$ cat config.mk
export PLATFORM = asap7
export DESIGN_NAME = memory_arbiter
export DESIGN_NICKNAME = d
export VERILOG_FILES = /design/src/rtl/memory_arbiter.sv
export SDC_FILE = /design/constraint.sdc
export NUM_CORES = 1
export LEC_CHECK = 0
export ABC_CLOCK_PERIOD_IN_PS = 230
export BUFFER_PORTS_ARGS = -buffer_cell BUFx2_ASAP7_75t_R
export CAP_MARGIN = 40
export CORE_MARGIN = 1
export CORE_UTILIZATION = 41
export CORNER = TC
export CTS_CLUSTER_DIAMETER = 10
export DETAILED_ROUTE_END_ITERATION = 10
export PLACE_DENSITY = 0.82
export SLEW_MARGIN = 20
export SYNTH_ARGS = -nofsm -noshare
export SYNTH_HDL_FRONTEND = slang
export SYNTH_SLANG_ARGS = --single-unit
$ cat constraint.sdc
# times in ps, capacitances in fF
create_clock -name clock -period 230 [get_ports clock]
set_input_delay 11.5 -clock clock [delete_from_list [all_inputs] [get_ports clock]]
set_output_delay 11.5 -clock clock [all_outputs]
set_load 1 [all_outputs]
$ cat src/rtl/memory_arbiter.sv
// memory_arbiter: shares one Avalon-style memory port between instruction
// fetch (read only) and the data stage (load, store, cx exchange).
// Only one access is in flight at a time. A cx runs its read and its write
// back to back, with no fetch between them. When both requesters are
// eligible in the same cycle, the grant alternates between them.
module memory_arbiter #(
    parameter int ADDR_WIDTH = 32,
    parameter int DATA_WIDTH = 32
) (
    input  logic                  clock,
    input  logic                  reset_n,
    input  logic                  fetch_req,
    input  logic [ADDR_WIDTH-1:0] fetch_address,
    output logic                  fetch_done,
    output logic [DATA_WIDTH-1:0] fetch_data,
    input  logic                  data_req,
    input  logic                  data_read,
    input  logic                  data_write,
    input  logic [ADDR_WIDTH-1:0] data_address,
    input  logic [DATA_WIDTH-1:0] data_write_data,
    output logic                  data_done,
    output logic [DATA_WIDTH-1:0] data_read_data,
    output logic [ADDR_WIDTH-1:0] mem_address,
    output logic                  mem_read,
    output logic                  mem_write,
    output logic [DATA_WIDTH-1:0] mem_write_data,
    input  logic                  mem_wait,
    input  logic [DATA_WIDTH-1:0] mem_read_data,
    input  logic                  mem_read_valid
);

    typedef enum logic [2:0] {
        IDLE,
        F_CMD,
        F_DATA,
        D_RCMD,
        D_RDATA,
        D_WCMD
    } state_t;

    typedef enum logic {
        GRANT_FETCH,
        GRANT_DATA
    } grant_t;

    state_t                state_reg;
    grant_t                last_grant_reg;
    logic                  is_cx_reg;
    logic                  fetch_done_reg;
    logic                  data_done_reg;
    logic [DATA_WIDTH-1:0] fetch_data_reg;
    logic [DATA_WIDTH-1:0] data_read_data_reg;

    logic                  fetch_eligible;
    logic                  data_eligible;
    logic                  grant_fetch;
    logic                  grant_data;

    assign fetch_done     = fetch_done_reg;
    assign fetch_data     = fetch_data_reg;
    assign data_done      = data_done_reg;
    assign data_read_data = data_read_data_reg;

    // Eligibility and grant. A requester whose done pulse is high this cycle
    // still has req high, so the pulse masks it. Ties go to the requester
    // that was not granted last.
    always_comb begin
        fetch_eligible = fetch_req && !fetch_done_reg;
        data_eligible  = data_req && !data_done_reg;
        grant_data     = data_eligible &&
                         (!fetch_eligible || (last_grant_reg == GRANT_FETCH));
        grant_fetch    = fetch_eligible && !grant_data;
    end

    // Memory command outputs decode directly from the state. This makes them
    // drop as soon as reset is asserted, and holds them steady while
    // mem_wait is high.
    always_comb begin
        mem_read       = 1'b0;
        mem_write      = 1'b0;
        mem_address    = '0;
        mem_write_data = '0;
        case (state_reg)
            F_CMD: begin
                mem_read    = 1'b1;
                mem_address = fetch_address;
            end
            D_RCMD: begin
                mem_read    = 1'b1;
                mem_address = data_address;
            end
            D_WCMD: begin
                mem_write      = 1'b1;
                mem_address    = data_address;
                mem_write_data = data_write_data;
            end
            default: ;
        endcase
    end

    // Sequencer: handles arbitration, command/response tracking, and the
    // registered done pulses and read data.
    always_ff @(posedge clock or negedge reset_n) begin
        if (!reset_n) begin
            state_reg          <= IDLE;
            last_grant_reg     <= GRANT_DATA;
            is_cx_reg          <= 1'b0;
            fetch_done_reg     <= 1'b0;
            data_done_reg      <= 1'b0;
            fetch_data_reg     <= '0;
            data_read_data_reg <= '0;
        end else begin
            fetch_done_reg <= 1'b0;
            data_done_reg  <= 1'b0;
            case (state_reg)
                IDLE: begin
                    if (grant_data) begin
                        last_grant_reg <= GRANT_DATA;
                        // Record the operation type at grant, so a cx
                        // finishes as a cx even if the flags drop.
                        is_cx_reg      <= data_read && data_write;
                        if (data_read) begin
                            state_reg <= D_RCMD;
                        end else if (data_write) begin
                            state_reg <= D_WCMD;
                        end else begin
                            // No memory work is needed; acknowledge at once.
                            data_done_reg <= 1'b1;
                        end
                    end else if (grant_fetch) begin
                        last_grant_reg <= GRANT_FETCH;
                        state_reg      <= F_CMD;
                    end
                end
                F_CMD: begin
                    if (!mem_wait) begin
                        state_reg <= F_DATA;
                    end
                end
                F_DATA: begin
                    if (mem_read_valid) begin
                        fetch_data_reg <= mem_read_data;
                        fetch_done_reg <= 1'b1;
                        state_reg      <= IDLE;
                    end
                end
                D_RCMD: begin
                    if (!mem_wait) begin
                        state_reg <= D_RDATA;
                    end
                end
                D_RDATA: begin
                    if (mem_read_valid) begin
                        data_read_data_reg <= mem_read_data;
                        if (is_cx_reg) begin
                            // Move straight to the write half; IDLE is
                            // skipped, so fetch cannot be granted here.
                            state_reg <= D_WCMD;
                        end else begin
                            data_done_reg <= 1'b1;
                            state_reg     <= IDLE;
                        end
                    end
                end
                D_WCMD: begin
                    if (!mem_wait) begin
                        data_done_reg <= 1'b1;
                        state_reg     <= IDLE;
                    end
                end
                default: state_reg <= IDLE;
            endcase
        end
    end

endmodule

$ cat asap7_excerpts/config.mk
# From asap7/config.mk (excerpt)
# The design's config.mk overrides what is set with ?=.
export DONT_USE_CELLS          = *x1p*_ASAP7* *xp*_ASAP7*
export DONT_USE_CELLS          += SDF* ICG*
export IO_PLACER_H             ?= M4
export IO_PLACER_V             ?= M5
export PLACE_DENSITY ?= 0.60
export MIN_ROUTING_LAYER       ?= M2
export MIN_CLK_ROUTING_LAYER   ?= M4
export MAX_ROUTING_LAYER       ?= M7
$ cat asap7_excerpts/tech.lef
# From asap7/lef/asap7_tech_1x_201209.lef (excerpt)
LAYER M2
  TYPE ROUTING ;
  DIRECTION HORIZONTAL ;
  WIDTH 0.018 ;
  PITCH 0.045 0.036 ;
END M2
LAYER M3
  TYPE ROUTING ;
  DIRECTION VERTICAL ;
  PITCH 0.036 ;
  WIDTH 0.018 ;
END M3
LAYER M4
  TYPE ROUTING ;
  DIRECTION HORIZONTAL ;
  PITCH 0.048 ;
  WIDTH 0.024 ;
END M4
LAYER M5
  TYPE ROUTING ;
  DIRECTION VERTICAL ;
  PITCH 0.048 ;
  WIDTH 0.024 ;
END M5
LAYER M6
  TYPE ROUTING ;
  DIRECTION HORIZONTAL ;
  PITCH 0.064 ;
  WIDTH 0.032 ;
END M6
LAYER M7
  TYPE ROUTING ;
  DIRECTION VERTICAL ;
  PITCH 0.064 ;
  WIDTH 0.032 ;
  TYPE ROUTING ;
  DIRECTION VERTICAL ;
END M7
# From asap7/lef/asap7sc7p5t_28_R_1x_220121a.lef (excerpt)
SITE asap7sc7p5t
  CLASS CORE ;
  SIZE 0.054 BY 0.270 ;
END asap7sc7p5t
$ cat asap7_excerpts/setRC.tcl
# From asap7/setRC.tcl (excerpt)
# kohm/um and fF/um, for estimates until the routed wires are extracted.
set_layer_rc -layer M2 -resistance 4.62311E-02 -capacitance 1.84542E-01
set_layer_rc -layer M3 -resistance 3.63251E-02 -capacitance 1.53955E-01
set_layer_rc -layer M4 -resistance 2.03083E-02 -capacitance 1.89434E-01
set_layer_rc -layer M5 -resistance 1.93005E-02 -capacitance 1.71593E-01
set_layer_rc -layer M6 -resistance 1.18619E-02 -capacitance 1.76146E-01
set_layer_rc -layer M7 -resistance 1.25311E-02 -capacitance 1.47030E-01
set_wire_rc -signal -resistance 3.23151E-02 -capacitance 1.73323E-01
set_wire_rc -clock -resistance 5.13971E-02 -capacitance 1.44549E-01
$ cat asap7_excerpts/cells.lib
/* Parts of the Liberty data used for synthesis and timing (excerpt, values as in the source).
   Cells: for some kinds of gate, the type with the most instances after synthesis of the first run.
   It also covers part of the worst setup path after synthesis of the first run. Some of that path's
   arcs have their delay table, with only the index points near the path's slews and loads. Where
   several tables fit an arc's edges, the slowest sets its delay; tables that set no delay on this
   path are left out. Units and nominal conditions, the same in each file, are given once. Other
   cells, attributes and tables are omitted. */
/* asap7/lib/NLDM/asap7sc7p5t_AO_RVT_TT_nldm_211120.lib.gz */
library (asap7sc7p5t_AO_RVT_TT_nldm_211120) {
  delay_model : table_lookup;
  capacitive_load_unit (1,ff);
  leakage_power_unit : "1pW";
  time_unit : "1ps";
  voltage_unit : "1V";
  nom_temperature : 25;
  nom_voltage : 0.7;
  operating_conditions (PVT_0P7V_25C) {
    process : 1;
    temperature : 25;
    voltage : 0.7;
  }
  cell (AO21x1_ASAP7_75t_R) {
    area : 0.08748;
    leakage_power () {
      value : 121.333;
    }
    pin (Y) {
      direction : output;
      function : "(A1 * A2) + (B)";
    }
    pin (A1) {
      direction : input;
      capacitance : 0.556025;
    }
    pin (A2) {
      direction : input;
      capacitance : 0.57002;
    }
    pin (B) {
      direction : input;
      capacitance : 0.570737;
    }
  }
}
/* asap7/lib/NLDM/asap7sc7p5t_INVBUF_RVT_TT_nldm_220122.lib.gz */
library (asap7sc7p5t_INVBUF_RVT_TT_nldm_211120) {
  lu_table_template (delay_template_7x7_x1) {
    variable_1 : input_net_transition;
    variable_2 : total_output_net_capacitance;
  }
  cell (BUFx6f_ASAP7_75t_R) {
    area : 0.1458;
    pin (Y) {
      direction : output;
      function : "A";
      timing () {
        related_pin : "A";
        timing_sense : positive_unate;
        timing_type : combinational;
        cell_fall (delay_template_7x7_x1) {
          index_1 ("10, 20, 40");
          index_2 ("5.76, 11.52");
          values ( \
            "19.9362, 23.7036", \
            "23.4789, 27.2467", \
            "29.6023, 33.501" \
          );
        }
      }
    }
    pin (A) {
      direction : input;
      capacitance : 1.20287;
    }
  }
  cell (INVx1_ASAP7_75t_R) {
    area : 0.04374;
    leakage_power () {
      value : 51.1588;
    }
    pin (Y) {
      direction : output;
      function : "!A";
    }
    pin (A) {
      direction : input;
      capacitance : 0.619928;
    }
  }
}
/* asap7/lib/NLDM/asap7sc7p5t_OA_RVT_TT_nldm_211120.lib.gz */
library (asap7sc7p5t_OA_RVT_TT_nldm_211120) {
  lu_table_template (delay_template_7x7_x1) {
    variable_1 : input_net_transition;
    variable_2 : total_output_net_capacitance;
  }
  cell (OA21x2_ASAP7_75t_R) {
    area : 0.10206;
    pin (Y) {
      direction : output;
      function : "(A1 * B) + (A2 * B)";
      timing () {
        related_pin : "B";
        timing_sense : positive_unate;
        timing_type : combinational;
        when : "(A1 * !A2)";
        cell_fall (delay_template_7x7_x1) {
          index_1 ("5, 10, 20");
          index_2 ("1.44, 2.88, 5.76");
          values ( \
            "16.9089, 19.8966, 25.0504", \
            "18.7101, 21.695, 26.8477", \
            "22.3075, 25.2924, 30.4652" \
          );
        }
      }
    }
    pin (A1) {
      direction : input;
      capacitance : 0.554684;
    }
    pin (A2) {
      direction : input;
      capacitance : 0.584891;
    }
    pin (B) {
      direction : input;
      capacitance : 0.572654;
    }
  }
}
/* asap7/lib/NLDM/asap7sc7p5t_SEQ_RVT_TT_nldm_220123.lib */
library (asap7sc7p5t_SEQ_RVT_TT_nldm_220123) {
  lu_table_template (delay_template_7x7) {
    variable_1 : input_net_transition;
    variable_2 : total_output_net_capacitance;
  }
  cell (DFFASRHQNx1_ASAP7_75t_R) {
    area : 0.37908;
    leakage_power () {
      value : 288.555;
    }
    pin (QN) {
      direction : output;
      function : "IQN";
      timing () {
        related_pin : "CLK";
        timing_sense : non_unate;
        timing_type : rising_edge;
        cell_fall (delay_template_7x7) {
          index_1 ("5, 10, 20");
          index_2 ("0.72, 1.44, 2.88");
          values ( \
            "52.3163, 58.133, 67.2161", \
            "54.0278, 59.8579, 68.9454", \
            "57.3852, 63.2169, 72.3062" \
          );
        }
      }
    }
    pin (CLK) {
      direction : input;
      capacitance : 0.462899;
    }
    pin (D) {
      direction : input;
      capacitance : 0.561679;
    }
    pin (RESETN) {
      direction : input;
      capacitance : 0.73979;
    }
    pin (SETN) {
      direction : input;
      capacitance : 1.07945;
    }
    ff (IQN,IQNN) {
      clear : "!SETN";
      clocked_on : "CLK";
      next_state : "!D";
      preset : "!RESETN";
    }
  }
}
/* asap7/lib/NLDM/asap7sc7p5t_SIMPLE_RVT_TT_nldm_211120.lib.gz */
library (asap7sc7p5t_SIMPLE_RVT_TT_nldm_211120) {
  lu_table_template (delay_template_7x7_x1) {
    variable_1 : input_net_transition;
    variable_2 : total_output_net_capacitance;
  }
  cell (AND5x2_ASAP7_75t_R) {
    area : 0.2916;
    pin (Y) {
      direction : output;
      function : "(A * B * C * D * E)";
      timing () {
        related_pin : "D";
        timing_sense : positive_unate;
        timing_type : combinational;
        cell_fall (delay_template_7x7_x1) {
          index_1 ("5, 10, 20");
          index_2 ("5.76, 11.52");
          values ( \
            "34.9187, 44.9196", \
            "36.5739, 46.5772", \
            "40.091, 50.0823" \
          );
        }
      }
    }
    pin (A) {
      direction : input;
      capacitance : 0.997415;
    }
    pin (B) {
      direction : input;
      capacitance : 0.948971;
    }
    pin (C) {
      direction : input;
      capacitance : 0.977818;
    }
    pin (D) {
      direction : input;
      capacitance : 0.947618;
    }
    pin (E) {
      direction : input;
      capacitance : 0.934934;
    }
  }
  cell (NOR2x1_ASAP7_75t_R) {
    area : 0.08748;
    leakage_power () {
      value : 82.0628;
    }
    pin (Y) {
      direction : output;
      function : "(!A * !B)";
    }
    pin (A) {
      direction : input;
      capacitance : 1.00136;
    }
    pin (B) {
      direction : input;
      capacitance : 1.01718;
    }
  }
  cell (OR5x1_ASAP7_75t_R) {
    area : 0.11664;
    pin (Y) {
      direction : output;
      function : "(A) + (B) + (C) + (D) + (E)";
      timing () {
        related_pin : "B";
        timing_sense : positive_unate;
        timing_type : combinational;
        cell_fall (delay_template_7x7_x1) {
          index_1 ("20, 40");
          index_2 ("0.72, 1.44");
          values ( \
            "43.4673, 48.015", \
            "47.8563, 52.3407" \
          );
        }
      }
    }
    pin (A) {
      direction : input;
      capacitance : 0.516661;
    }
    pin (B) {
      direction : input;
      capacitance : 0.469667;
    }
    pin (C) {
      direction : input;
      capacitance : 0.468006;
    }
    pin (D) {
      direction : input;
      capacitance : 0.468636;
    }
    pin (E) {
      direction : input;
      capacitance : 0.505944;
    }
  }
}
[Use of the excerpt's cells after synthesis of the first run]
Instances and area
  INVx1: count 73, area 3.193 sq um
  DFFASRHQNx1: count 71, area 26.915 sq um
  AO21x1: count 65, area 5.686 sq um
  NOR2x1: count 63, area 5.511 sq um
  BUFx6f: count 6, area 0.875 sq um
  OA21x2: count 4, area 0.408 sq um
  OR5x1: count 2, area 0.233 sq um
  AND5x2: count 1, area 0.292 sq um
  other types (20): count 116, area 11.577 sq um
  total: count 401, area 54.690 sq um

[Cell delays on the worst setup path before layout of the first run]
No wires, ideal clock.
Launch
  path type: register to register
  clock arrival at the launching flip-flop: 0.0 ps
Arc by arc
  DFFASRHQNx1: timing arc CLK to QN, transitions rise to fall, slew at the input 0.0 ps, load capacitance 1.20 fF, cell delay 54.5 ps
  BUFx6f: timing arc A to Y, transitions fall to fall, slew at the input 25.6 ps, load capacitance 6.09 fF, cell delay 25.4 ps
  AND5x2: timing arc D to Y, transitions fall to fall, slew at the input 12.0 ps, load capacitance 2.62 fF, cell delay 31.8 ps
  OA211x2: timing arc C to Y, transitions fall to fall, slew at the input 15.0 ps, load capacitance 3.15 fF, cell delay 45.0 ps
  OR5x1: timing arc B to Y, transitions fall to fall, slew at the input 21.4 ps, load capacitance 0.57 fF, cell delay 42.8 ps
  OA21x2: timing arc B to Y, transitions fall to fall, slew at the input 15.0 ps, load capacitance 0.56 fF, cell delay 18.7 ps
At the end point
  arrival time: 218.2 ps
  required time: 221.5 ps
  slack: 3.3 ps

==> results of run 1 <==
timing repair:
| item | in CTS | in global routing |
|---|---|---|
| pin swaps | 33 | 11 |
| gates resized for setup | 242 | 17 |
| cloned | 25 | 0 |
| hold buffers | 69 | 7 |
| setup endpoints to repair | 133 | 136 |
| hold endpoints to repair | 84 | 8 |
| setup buffers | 20 | 3 |
cells in the final DEF, fill, tap and decap left out:
cell type     instances
NOR2x2               27
CKINVDCx5p33          1
OR5x1                 2
OAI22x1               1
INVx1                70
BUFx2               280
NOR3x1                1
AO21x1               65
AND3x2                1
AND5x2                1
OA21x2                4
OA31x2                1
BUFx12f              20
OR3x1                 1
AND3x4                1
INVx2                 2
AOI21x1               2
AND4x2                2
BUFx8                 1
BUFx4                 9
BUFx3                51
AND5x1                1
INVx4                 2
TIEHIx1              71
AND2x4               32
AND2x2                2
NOR2x1               36
XOR2x2                1
NAND2x1               5
BUFx10                3
BUFx6f               58
AO32x1               32
BUFx4f                2
OR4x1                 1
AO221x2               1
OA211x2               5
DFFASRHQNx1          71
OAI21x1               1
worst max-delay path, delay by kind of cell (launching register included):
family | cells | cell delay [ps]
flops | 1 | 70
buf+inv | 3 | 66
simple gates | 1 | 38
compound gates | 1 | 30
through the flow:
step                      setup WS [ps]  utilization, %  hold WS, ps  setup TNS (ps)
after floorplan                    3.30               -        -15.2               0
after global placement            -2.84            60.8         28.8           -20.2
after detailed placement          -9.67            60.8         29.4            -173
after CTS                         -44.7            76.7        0.288           -4292
after global routing              -55.8            78.2        -1.17           -5556
final                             -48.9            78.2        0.857           -4820
worst max-delay path by stage:
stage,cells past startpoint,slack (ps),start,to
6_report,5,-49,state_reg[0]$_DFFE_PN0P_,mem_address[9]
5_1_grt,5,-56,state_reg[0]$_DFFE_PN0P_,mem_address[7]
4_1_cts,5,-45,state_reg[1]$_DFFE_PN0P_,mem_address[29]
3_5_place_dp,5,-10,state_reg[2]$_DFFE_PN0P_,data_read_data[5]$_DFFE_PN0P_
3_3_place_gp,6,-3,state_reg[2]$_DFFE_PN0P_,data_read_data[7]$_DFFE_PN0P_
2_1_floorplan,5,3,state_reg[0]$_DFFE_PN0P_,state_reg[1]$_DFFE_PN0P_
cells by family (layout without fill, tap and decap cells):
kind of cell | Yosys count | count (layout) | share of synthesized area, %
DFF | 71 | 71 | 49.2
AOI/OAI and AO/OA | 112 | 112 | 20.6
xor gates and xnor gates | 1 | 1 | 0.293
other | 1 | 71 | 0.0800
and+or+nand+nor | 113 | 113 | 18.8
buffers and inverters | 103 | 499 | 11.0
cell usage after synthesis, drive strengths merged:
cell       count
OA21           4
NAND2          5
AO21          65
XOR2           1
INV           73
TIEHI          1
BUF           30
OA211          5
OR5            2
OAI21          1
AND4           2
AND2          34
DFFASRHQN     71
OR4            1
AO221          1
OAI22          1
OA31           1
AOI21          2
NOR3           1
AO32          32
OR3            1
AND3           2
AND5           2
NOR2          63
per-layer routing:
| layer | GRT usage (%) | routed length [µm] | vias up |
|---|---|---|---|
| M7 | 0 | 0 | - |
| M4 | 4.55 | 300 | 147 |
| M6 | 0 | 0 | 0 |
| M2 | 27.1 | 637 | 3223 |
| M5 | 4.82 | 133 | 0 |
| M1 | - | - | 2160 |
| M3 | 30.2 | 1090 | 690 |
report_power, final:
group,internal (mW),total [mW],switching [mW],leakage (nW)
combinational,0.999,1.70,0.704,85.3
clock,0.148,0.286,0.137,2.55
sequential,0.624,0.797,0.172,12.2
area by class of cell:
type                       count  area, µm²
timing repair buffer         410       38.7
fill                         485       28.4
sequential                    71       26.9
multi-input combinational    226       25.3
inverter                      73       3.27
tie                           71       3.11
tap                           84       2.45
clock buffer                  14       1.78
clock inverter                 2      0.408
==> reports/metrics.cfg, run 1 <==
[sta]
relSlewSlack_pct = 73.3
post-route-period-util_pct = 121
slew_viol_final = 0
final-setup-viol-count = 136
worst_pin_slew_ps = 85.3
rsz0062_at_grt = yes
max_freq_mhz = 3590
layout_setup_ws_ps = -48.9
finalCriticalPeriod_ps = 279
hold_viol_final = 0
clock_skew_ps = 4.44

[grt]
grt_pass1_vias = 5761
grt_pass1_wl_um = 3120
overflow = 0
grt_max_degree = 34
grtUsageTotal_pct = 13.7

[setup_path]
crit_slowest_cell = DFFASRHQNx1
crit_type = register to output port
timing.rr.start = state_reg[1]$_DFFE_PN0P_
r2r_slack_ps = -43
r2r_cells = 9
crit_required_ps = 219
crit_path_cell_trace = INVx2, AND3x2, BUFx6f, AO32x1, BUFx3
slowest_delay_ps = 70
r2r_end = fetch_data[0]$_DFFE_PN0P_
endpoint_kind = output port
crit_arrival_ps = 267
worst-path-max-fanout = 22
startpoint_type = register

[route]
drt-total-wl_um = 2160
routedWlPerCell_um = 2.27
drt-initial-drc-count = 145
routed_via_density = 6.54
ant_nets = 0
dr_total_vias = 6220
drc = 0
dr.pass1.iters = 6

[run]
maxCapViolations = 0

[final_layout]
design_area_um2 = 102
final_nets = 998
area_delta_synth_final_pct = 86.5
drive_above_1_share_pct = 58.5
layoutNonFillerInstCount = 951
diodes = 0

[floorplanning]
pin_count = 268
initial_core_util_pct = 41.9
fp.dieArea_um2 = 184
die_w_um = 13.5
die_h_um = 13.5
row_count = 42
core_area_um2 = 130

[power]
leakagePower_nw = 100
powerDensity_nw_per_um2 = 27300
power_mw = 2.79
vdd_drop_max_mv = 10.7

[logic_synthesis]
ys_seq_area_share_pct = 49.2
ys_warn_count = 1
postSynthAreaPerCell_um2 = 0.136
yosysUniqueCellTypes = 28
synth.top_cell.area_share_pct = 49.2
syn_inst = 401
synth_top_area_cell = DFFASRHQNx1
netlist_area_um2 = 54.7
ys_ff_latch = 71
synth_area_leaders = DFFASRHQNx1 49%, AO21x1 10%, NOR2x1 10%, AO32x1 6.8%, INVx1 5.8%

[run_status]
status = finished with violations
violations = setup timing

[hold_path]
min_path_type = input pin to register
hold-path-endpoint = fetch_data[16]$_DFFE_PN0P_
min-delay-start = mem_read_data[16]
hold_depth = 4

[clock_tree]
htree_levels = 3
clk_pin_slew_ps = 26
clockBufferDepth = 2
cts-root-buf = BUFx4
cts_buffers = 9
cts_tree = done
cts_sinks = 71
clock_latency_ps = 63

[placement]
placed_area_um2 = 79.3
place_congestion = 0.649
dp.final_hpwl_um = 1290
placedCellCount = 811
port_buffers = 267

(Power assumes the default switching activity.)
==> run 2, diff against run 1 <==
--- a/config.mk
+++ b/config.mk
@@ -14,6 +14,7 @@
 export CTS_CLUSTER_DIAMETER = 10
 export DETAILED_ROUTE_END_ITERATION = 10
 export PLACE_DENSITY = 0.82
+export SETUP_SLACK_MARGIN = 50.0
 export SLEW_MARGIN = 20
 export SYNTH_ARGS = -nofsm -noshare
 export SYNTH_HDL_FRONTEND = slang
==> constraint.sdc (replaced) <==
# times in ps, capacitances in fF
create_clock -name clock -period 230 [get_ports clock]
set_input_delay 11.5 -clock clock [delete_from_list [all_inputs] [get_ports clock]]
set_output_delay 11.5 -clock clock [all_outputs]
set_load 0.5 [all_outputs]
==> reports/metrics.cfg, run 2 (synthesis results as in run 1) <==
[run_status]
status = finished with violations
violations = setup timing

[floorplanning]
row_count = 42
die_h_um = 13.5
core_area_um2 = 130
pin_count = 268
fp.dieArea_um2 = 184
die_w_um = 13.5
initial_core_util_pct = 41.9

[setup_path]
cp-endpoint = mem_address[0]
startpoint_type = register
endpoint_kind = output port
timing.rr.start = state_reg[2]$_DFFE_PN0P_
crit_top_cell = BUFx3
crit_start = state_reg[2]$_DFFE_PN0P_
crit_required_ps = 219
crit_type = register to output port
slowest_delay_ps = 70
critical_path_cell_count = 5
r2r_cells = 9
crit_family = buffers and inverters
crit_arrival_ps = 274
worst-path-max-fanout = 21
r2r_slack_ps = -43
crit_slowest_cell = DFFASRHQNx1
crit_path_cell_trace = BUFx3, XOR2x2, BUFx6f, AO32x1, BUFx3
critPathBufInv = 3
r2r_end = fetch_data[23]$_DFFE_PN0P_

[route]
m3_length_um = 1090
top_layer = M5
drt-initial-drc-count = 162
routedLengthm2_um = 654
ant_nets = 0
dr_total_vias = 6382
dr.pass1.iters = 4
routed_via_density = 6.34
dr_wl_m4_um = 281
drc = 0
drt-total-wl_um = 2190
routedWlPerCell_um = 2.18

[clock_tree]
clk_pin_slew_ps = 27
cts_tree = done
clock_latency_ps = 62
clockBufferDepth = 2
cts_sinks = 71
cts-root-buf = BUFx4
htree_levels = 3
cts_buffers = 9

[final_layout]
final_common_cell = BUFx2
seqCellArea_um2 = 26.9
final_cell_mix = 281 x BUFx2, 123 x BUFx3, 72 x INVx1, 71 x DFFASRHQNx1, 71 x TIEHIx1
area_delta_synth_final_pct = 91.5
layoutNonFillerInstCount = 1006
drive_above_1_share_pct = 61.7
final_nets = 1053
diodes = 0
fillers = 502
design_area_um2 = 105
multiInputGateArea_um2 = 25.3

[grt]
grt_pass1_vias = 5740
grtUsageTotal_pct = 12.1
overflow = 0
grt_max_degree = 54
grt_pass1_wl_um = 2830

[sta]
layout_setup_ws_ps = -55.9
final-setup-viol-count = 135
relSlewSlack_pct = 74.0
clock_skew_ps = 3.68
whs_ps = 0.619
post-route-period-util_pct = 124
finalCriticalPeriod_ps = 286
max_freq_mhz = 3500
worst_pin_slew_ps = 83.3
hold_viol_final = 0
slew_viol_final = 0
rsz0062_at_grt = yes

[placement]
port_buffers = 267
dp.final_hpwl_um = 1300
placed_area_um2 = 79.2
placedCellCount = 811
place_congestion = 0.692

[power]
powerDensity_nw_per_um2 = 27500
vdd_drop_max_mv = 10.7
leakagePower_nw = 98.7

[hold_path]
min_path_type = input pin to register

[run]
maxCapViolations = 0

-- run 2: changes by cell type in the layout (fill, tap and decap cells not counted), sizes merged --
cell / delta
AND3: +3
BUF: +49
INV: +3
-- run 2: worst min-delay path by stage --
stage | cells after the start | to | start
final | 4 | data_read_data[3]$_DFFE_PN0P_ | mem_read_data[3]
after floorplan | 0 | last_grant_reg$_DFFE_PN1P_ | reset_n
after global placement | 1 | data_read_data[22]$_DFFE_PN0P_ | reset_n
after global routing | 4 | fetch_data[10]$_DFFE_PN0P_ | mem_read_data[10]
after detailed placement | 1 | data_read_data[22]$_DFFE_PN0P_ | reset_n
after CTS | 5 | fetch_data[18]$_DFFE_PN0P_ | mem_read_data[18]
-- run 2: timing repair --
action                     4_1_cts  5_1_grt
cloned                          16        2
hold buffers                    69       11
gates resized for setup        114       89
pin swaps                       11       31
setup endpoints to repair      138      195
setup buffers                   17       64
hold endpoints to repair        85       13
-- run 2: metrics by stage --
step	worst slack [ps]	setup TNS (ps)	util, %	total power, mW
6_report	-55.9	-4922	80.3	2.88
5_1_grt	-62.4	-5899	80.3	2.97
4_1_cts	-54.2	-3948	71.9	2.46
3_5_place_dp	-10.7	-96.1	60.7	1.95
3_3_place_gp	-4.85	-6.22	60.7	1.93
2_1_floorplan	5.26	0	-	1.52
-- run 2: worst reg2reg max path: cells and delay by family, from the launching register on --
kind	cells	stage delay [ps]
AND/OR/NAND/NOR	2	52
buffers and inverters	6	125
AO/OA/AOI/OAI	1	23
flip-flops	1	68
-- run 2: where the power goes --
group	internal [mW]	switching (mW)	leakage, nW
clock	0.115	0.143	2.17
combinational	1.13	0.733	84.2
sequential	0.624	0.136	12.2
total	1.87	1.01	98.7
-- run 2: final cells by class --
| class | instances | area share (%) |
|---|---|---|
| multi-input cells | 229 | 24.1 |
| well taps | 84 | 2.34 |
| flip-flops and latches | 71 | 25.7 |
| clock buffers | 11 | 1.24 |
| inverters | 73 | 3.06 |
| repair buffers | 462 | 39.9 |
| clock inverters | 5 | 0.640 |
| tie cells | 71 | 2.97 |
-- run 2: metal layers --
| layer | GRT usage [%] | vias to the layer above |
|---|---|---|
| M4 | 3.53 | 184 |
| M1 | - | 2276 |
| M7 | 0 | - |
| M2 | 25.5 | 3271 |
| M5 | 5.89 | 0 |
| M3 | 24.8 | 651 |
| M6 | 0 | 0 |
==> run 3, diff against run 2 <==
--- a/config.mk
+++ b/config.mk
@@ -5,15 +5,15 @@
 export SDC_FILE = /design/constraint.sdc
 export NUM_CORES = 1
 export LEC_CHECK = 0
-export ABC_CLOCK_PERIOD_IN_PS = 230
+export ABC_CLOCK_PERIOD_IN_PS = 266
 export BUFFER_PORTS_ARGS = -buffer_cell BUFx2_ASAP7_75t_R
 export CAP_MARGIN = 40
 export CORE_MARGIN = 1
-export CORE_UTILIZATION = 41
+export CORE_UTILIZATION = 45
 export CORNER = TC
 export CTS_CLUSTER_DIAMETER = 10
 export DETAILED_ROUTE_END_ITERATION = 10
-export PLACE_DENSITY = 0.82
+export PLACE_DENSITY = 0.85
 export SETUP_SLACK_MARGIN = 50.0
 export SLEW_MARGIN = 20
 export SYNTH_ARGS = -nofsm -noshare
==> constraint.sdc (replaced) <==
# times in ps, capacitances in fF
create_clock -name clock -period 266 [get_ports clock]
set_input_delay 13.3 -clock clock [delete_from_list [all_inputs] [get_ports clock]]
set_output_delay 13.3 -clock clock [all_outputs]
set_load 0.5 [all_outputs]
==> reports/metrics.cfg, run 3 (synthesis results as in run 1) <==
[final_layout]
drive_above_1_share_pct = 55.7
final_nets = 988
diodes = 0
final_common_cell = BUFx2
area_delta_synth_final_pct = 76.2
postLayoutCoreUtil_pct = 81.4
design_area_um2 = 96.4
final_cell_mix = 313 x BUFx2, 71 x DFFASRHQNx1, 71 x TIEHIx1, 70 x INVx1, 65 x AO21x1

[floorplanning]
die_w_um = 13.0
initial_core_util_pct = 46.2
fp.dieArea_um2 = 170
die_h_um = 13.0
pin_count = 268
core_area_um2 = 118
row_count = 40

[power]
leakagePower_nw = 86.2
power_mw = 2.19
vdd_drop_max_mv = 12.1
powerDensity_nw_per_um2 = 22700

[grt]
grtUsageTotal_pct = 14.3
grt_pass1_wl_um = 3000
overflow = 0
grt_pass1_vias = 5736
grt_max_degree = 36

[sta]
finalCriticalPeriod_ps = 285
post-route-period-util_pct = 107
max_freq_mhz = 3510
clock_skew_ps = 4.59
relSlewSlack_pct = 64.5
hold_viol_final = 0
whs_ps = 1.88
final-setup-viol-count = 72
layout_setup_ws_ps = -18.8
worst_pin_slew_ps = 114
rsz0062_at_grt = yes
slew_viol_final = 0

[route]
ant_nets = 0
dr.pass1.iters = 4
drt-total-wl_um = 2080
drc = 0
routedWlPerCell_um = 2.22
drt-initial-drc-count = 199
dr_total_vias = 6067
routed_via_density = 6.47

[hold_path]
min_path_type = input pin to register

[run]
maxCapViolations = 0

[clock_tree]
clock_latency_ps = 64
clk_pin_slew_ps = 27
cts_buffers = 9
htree_levels = 3
cts-root-buf = BUFx4
clockBufferDepth = 2
cts_tree = done
cts_sinks = 71

[run_status]
status = finished with violations
violations = setup timing

[placement]
placed_area_um2 = 78.2
place_congestion = 0.728
port_buffers = 267
post-place-ws_ps = 3.16
dp.final_hpwl_um = 1270

[setup_path]
crit_required_ps = 253
crit_arrival_ps = 272
worst-path-max-fanout = 5
startpoint_type = register
crit_type = register to output port
endpoint_kind = output port

-- run 3: changes by cell type in the layout (fill, tap and decap cells not counted), moves of 2 or more --
cell	change
INVx1	-2
NOR2x1	+26
BUFx3	-90
AND2x4	+4
BUFx10	+2
BUFx6f	-4
BUFx12f	-6
XOR2x1	+2
AND2x2	-4
BUFx2	+32
NOR2x2	-26
-- run 3: final cells by class --
cell class	count	area, µm²
Fill cell	465	22.0
Clock inverter	5	0.685
Inverter	73	3.28
Timing Repair Buffer	394	34.4
Tie cell	71	3.11
Multi-Input combinational cell	232	24.5
Sequential cell	71	26.9
Clock buffer	11	1.20
Tap cell	80	2.33
-- run 3: repair_timing --
action / 4_1_cts / 5_1_grt
setup buffers: 21 / 3
setup endpoints to repair: 137 / 137
gates cloned: 21 / 0
hold buffers: 71 / 6
hold endpoints to repair: 92 / 10
gates resized for setup: 140 / 17
pin swaps: 33 / 15
-- run 3: final timing paths --
path	start	end	slack, ps	depth (start not counted)
setup / recovery	state_reg[1]$_DFFE_PN0P_	mem_address[11]	-19	5
hold / removal	mem_read_data[6]	data_read_data[6]$_DFFE_PN0P_	2	4
setup reg to reg	state_reg[1]$_DFFE_PN0P_	state_reg[1]$_DFFE_PN0P_	-12	6
hold reg to reg	fetch_data[18]$_DFFE_PN0P_	fetch_data[18]$_DFFE_PN0P_	73	2
max in group asynchronous	reset_n	data_read_data[26]$_DFFE_PN0P_	193	5
min in group asynchronous	reset_n	last_grant_reg$_DFFE_PN1P_	14	5
-- run 3: layer usage --
metal	wire (µm)	track usage, %	vias up
M5	165	6.35	0
M2	599	29.9	3047
M3	978	28.7	694
M4	337	5.50	179
M7	0	0	-
M1	-	-	2147
M6	0	0	0
-- run 3: report_power, final --
part | internal (mW) | switching (mW) | total (mW)
combinational | 0.756 | 0.545 | 1.30
sequential | 0.539 | 0.135 | 0.675
clock | 0.0907 | 0.125 | 0.216
total | 1.39 | 0.806 | 2.19
-- run 3: metrics by stage --
stage	setup TNS, ps	cells
6_report	-630	937
2_1_floorplan	0	471
4_1_cts	-411	928
5_1_grt	-1193	937
3_5_place_dp	0	799
3_3_place_gp	0	799
-- run 3: worst max-delay path, stage by stage (launching register included) --
cell,delay (ps)
DFFASRHQNx1,70
BUFx3,28
AND3x4,30
BUFx6f,22
AO32x1,37
BUFx3,22
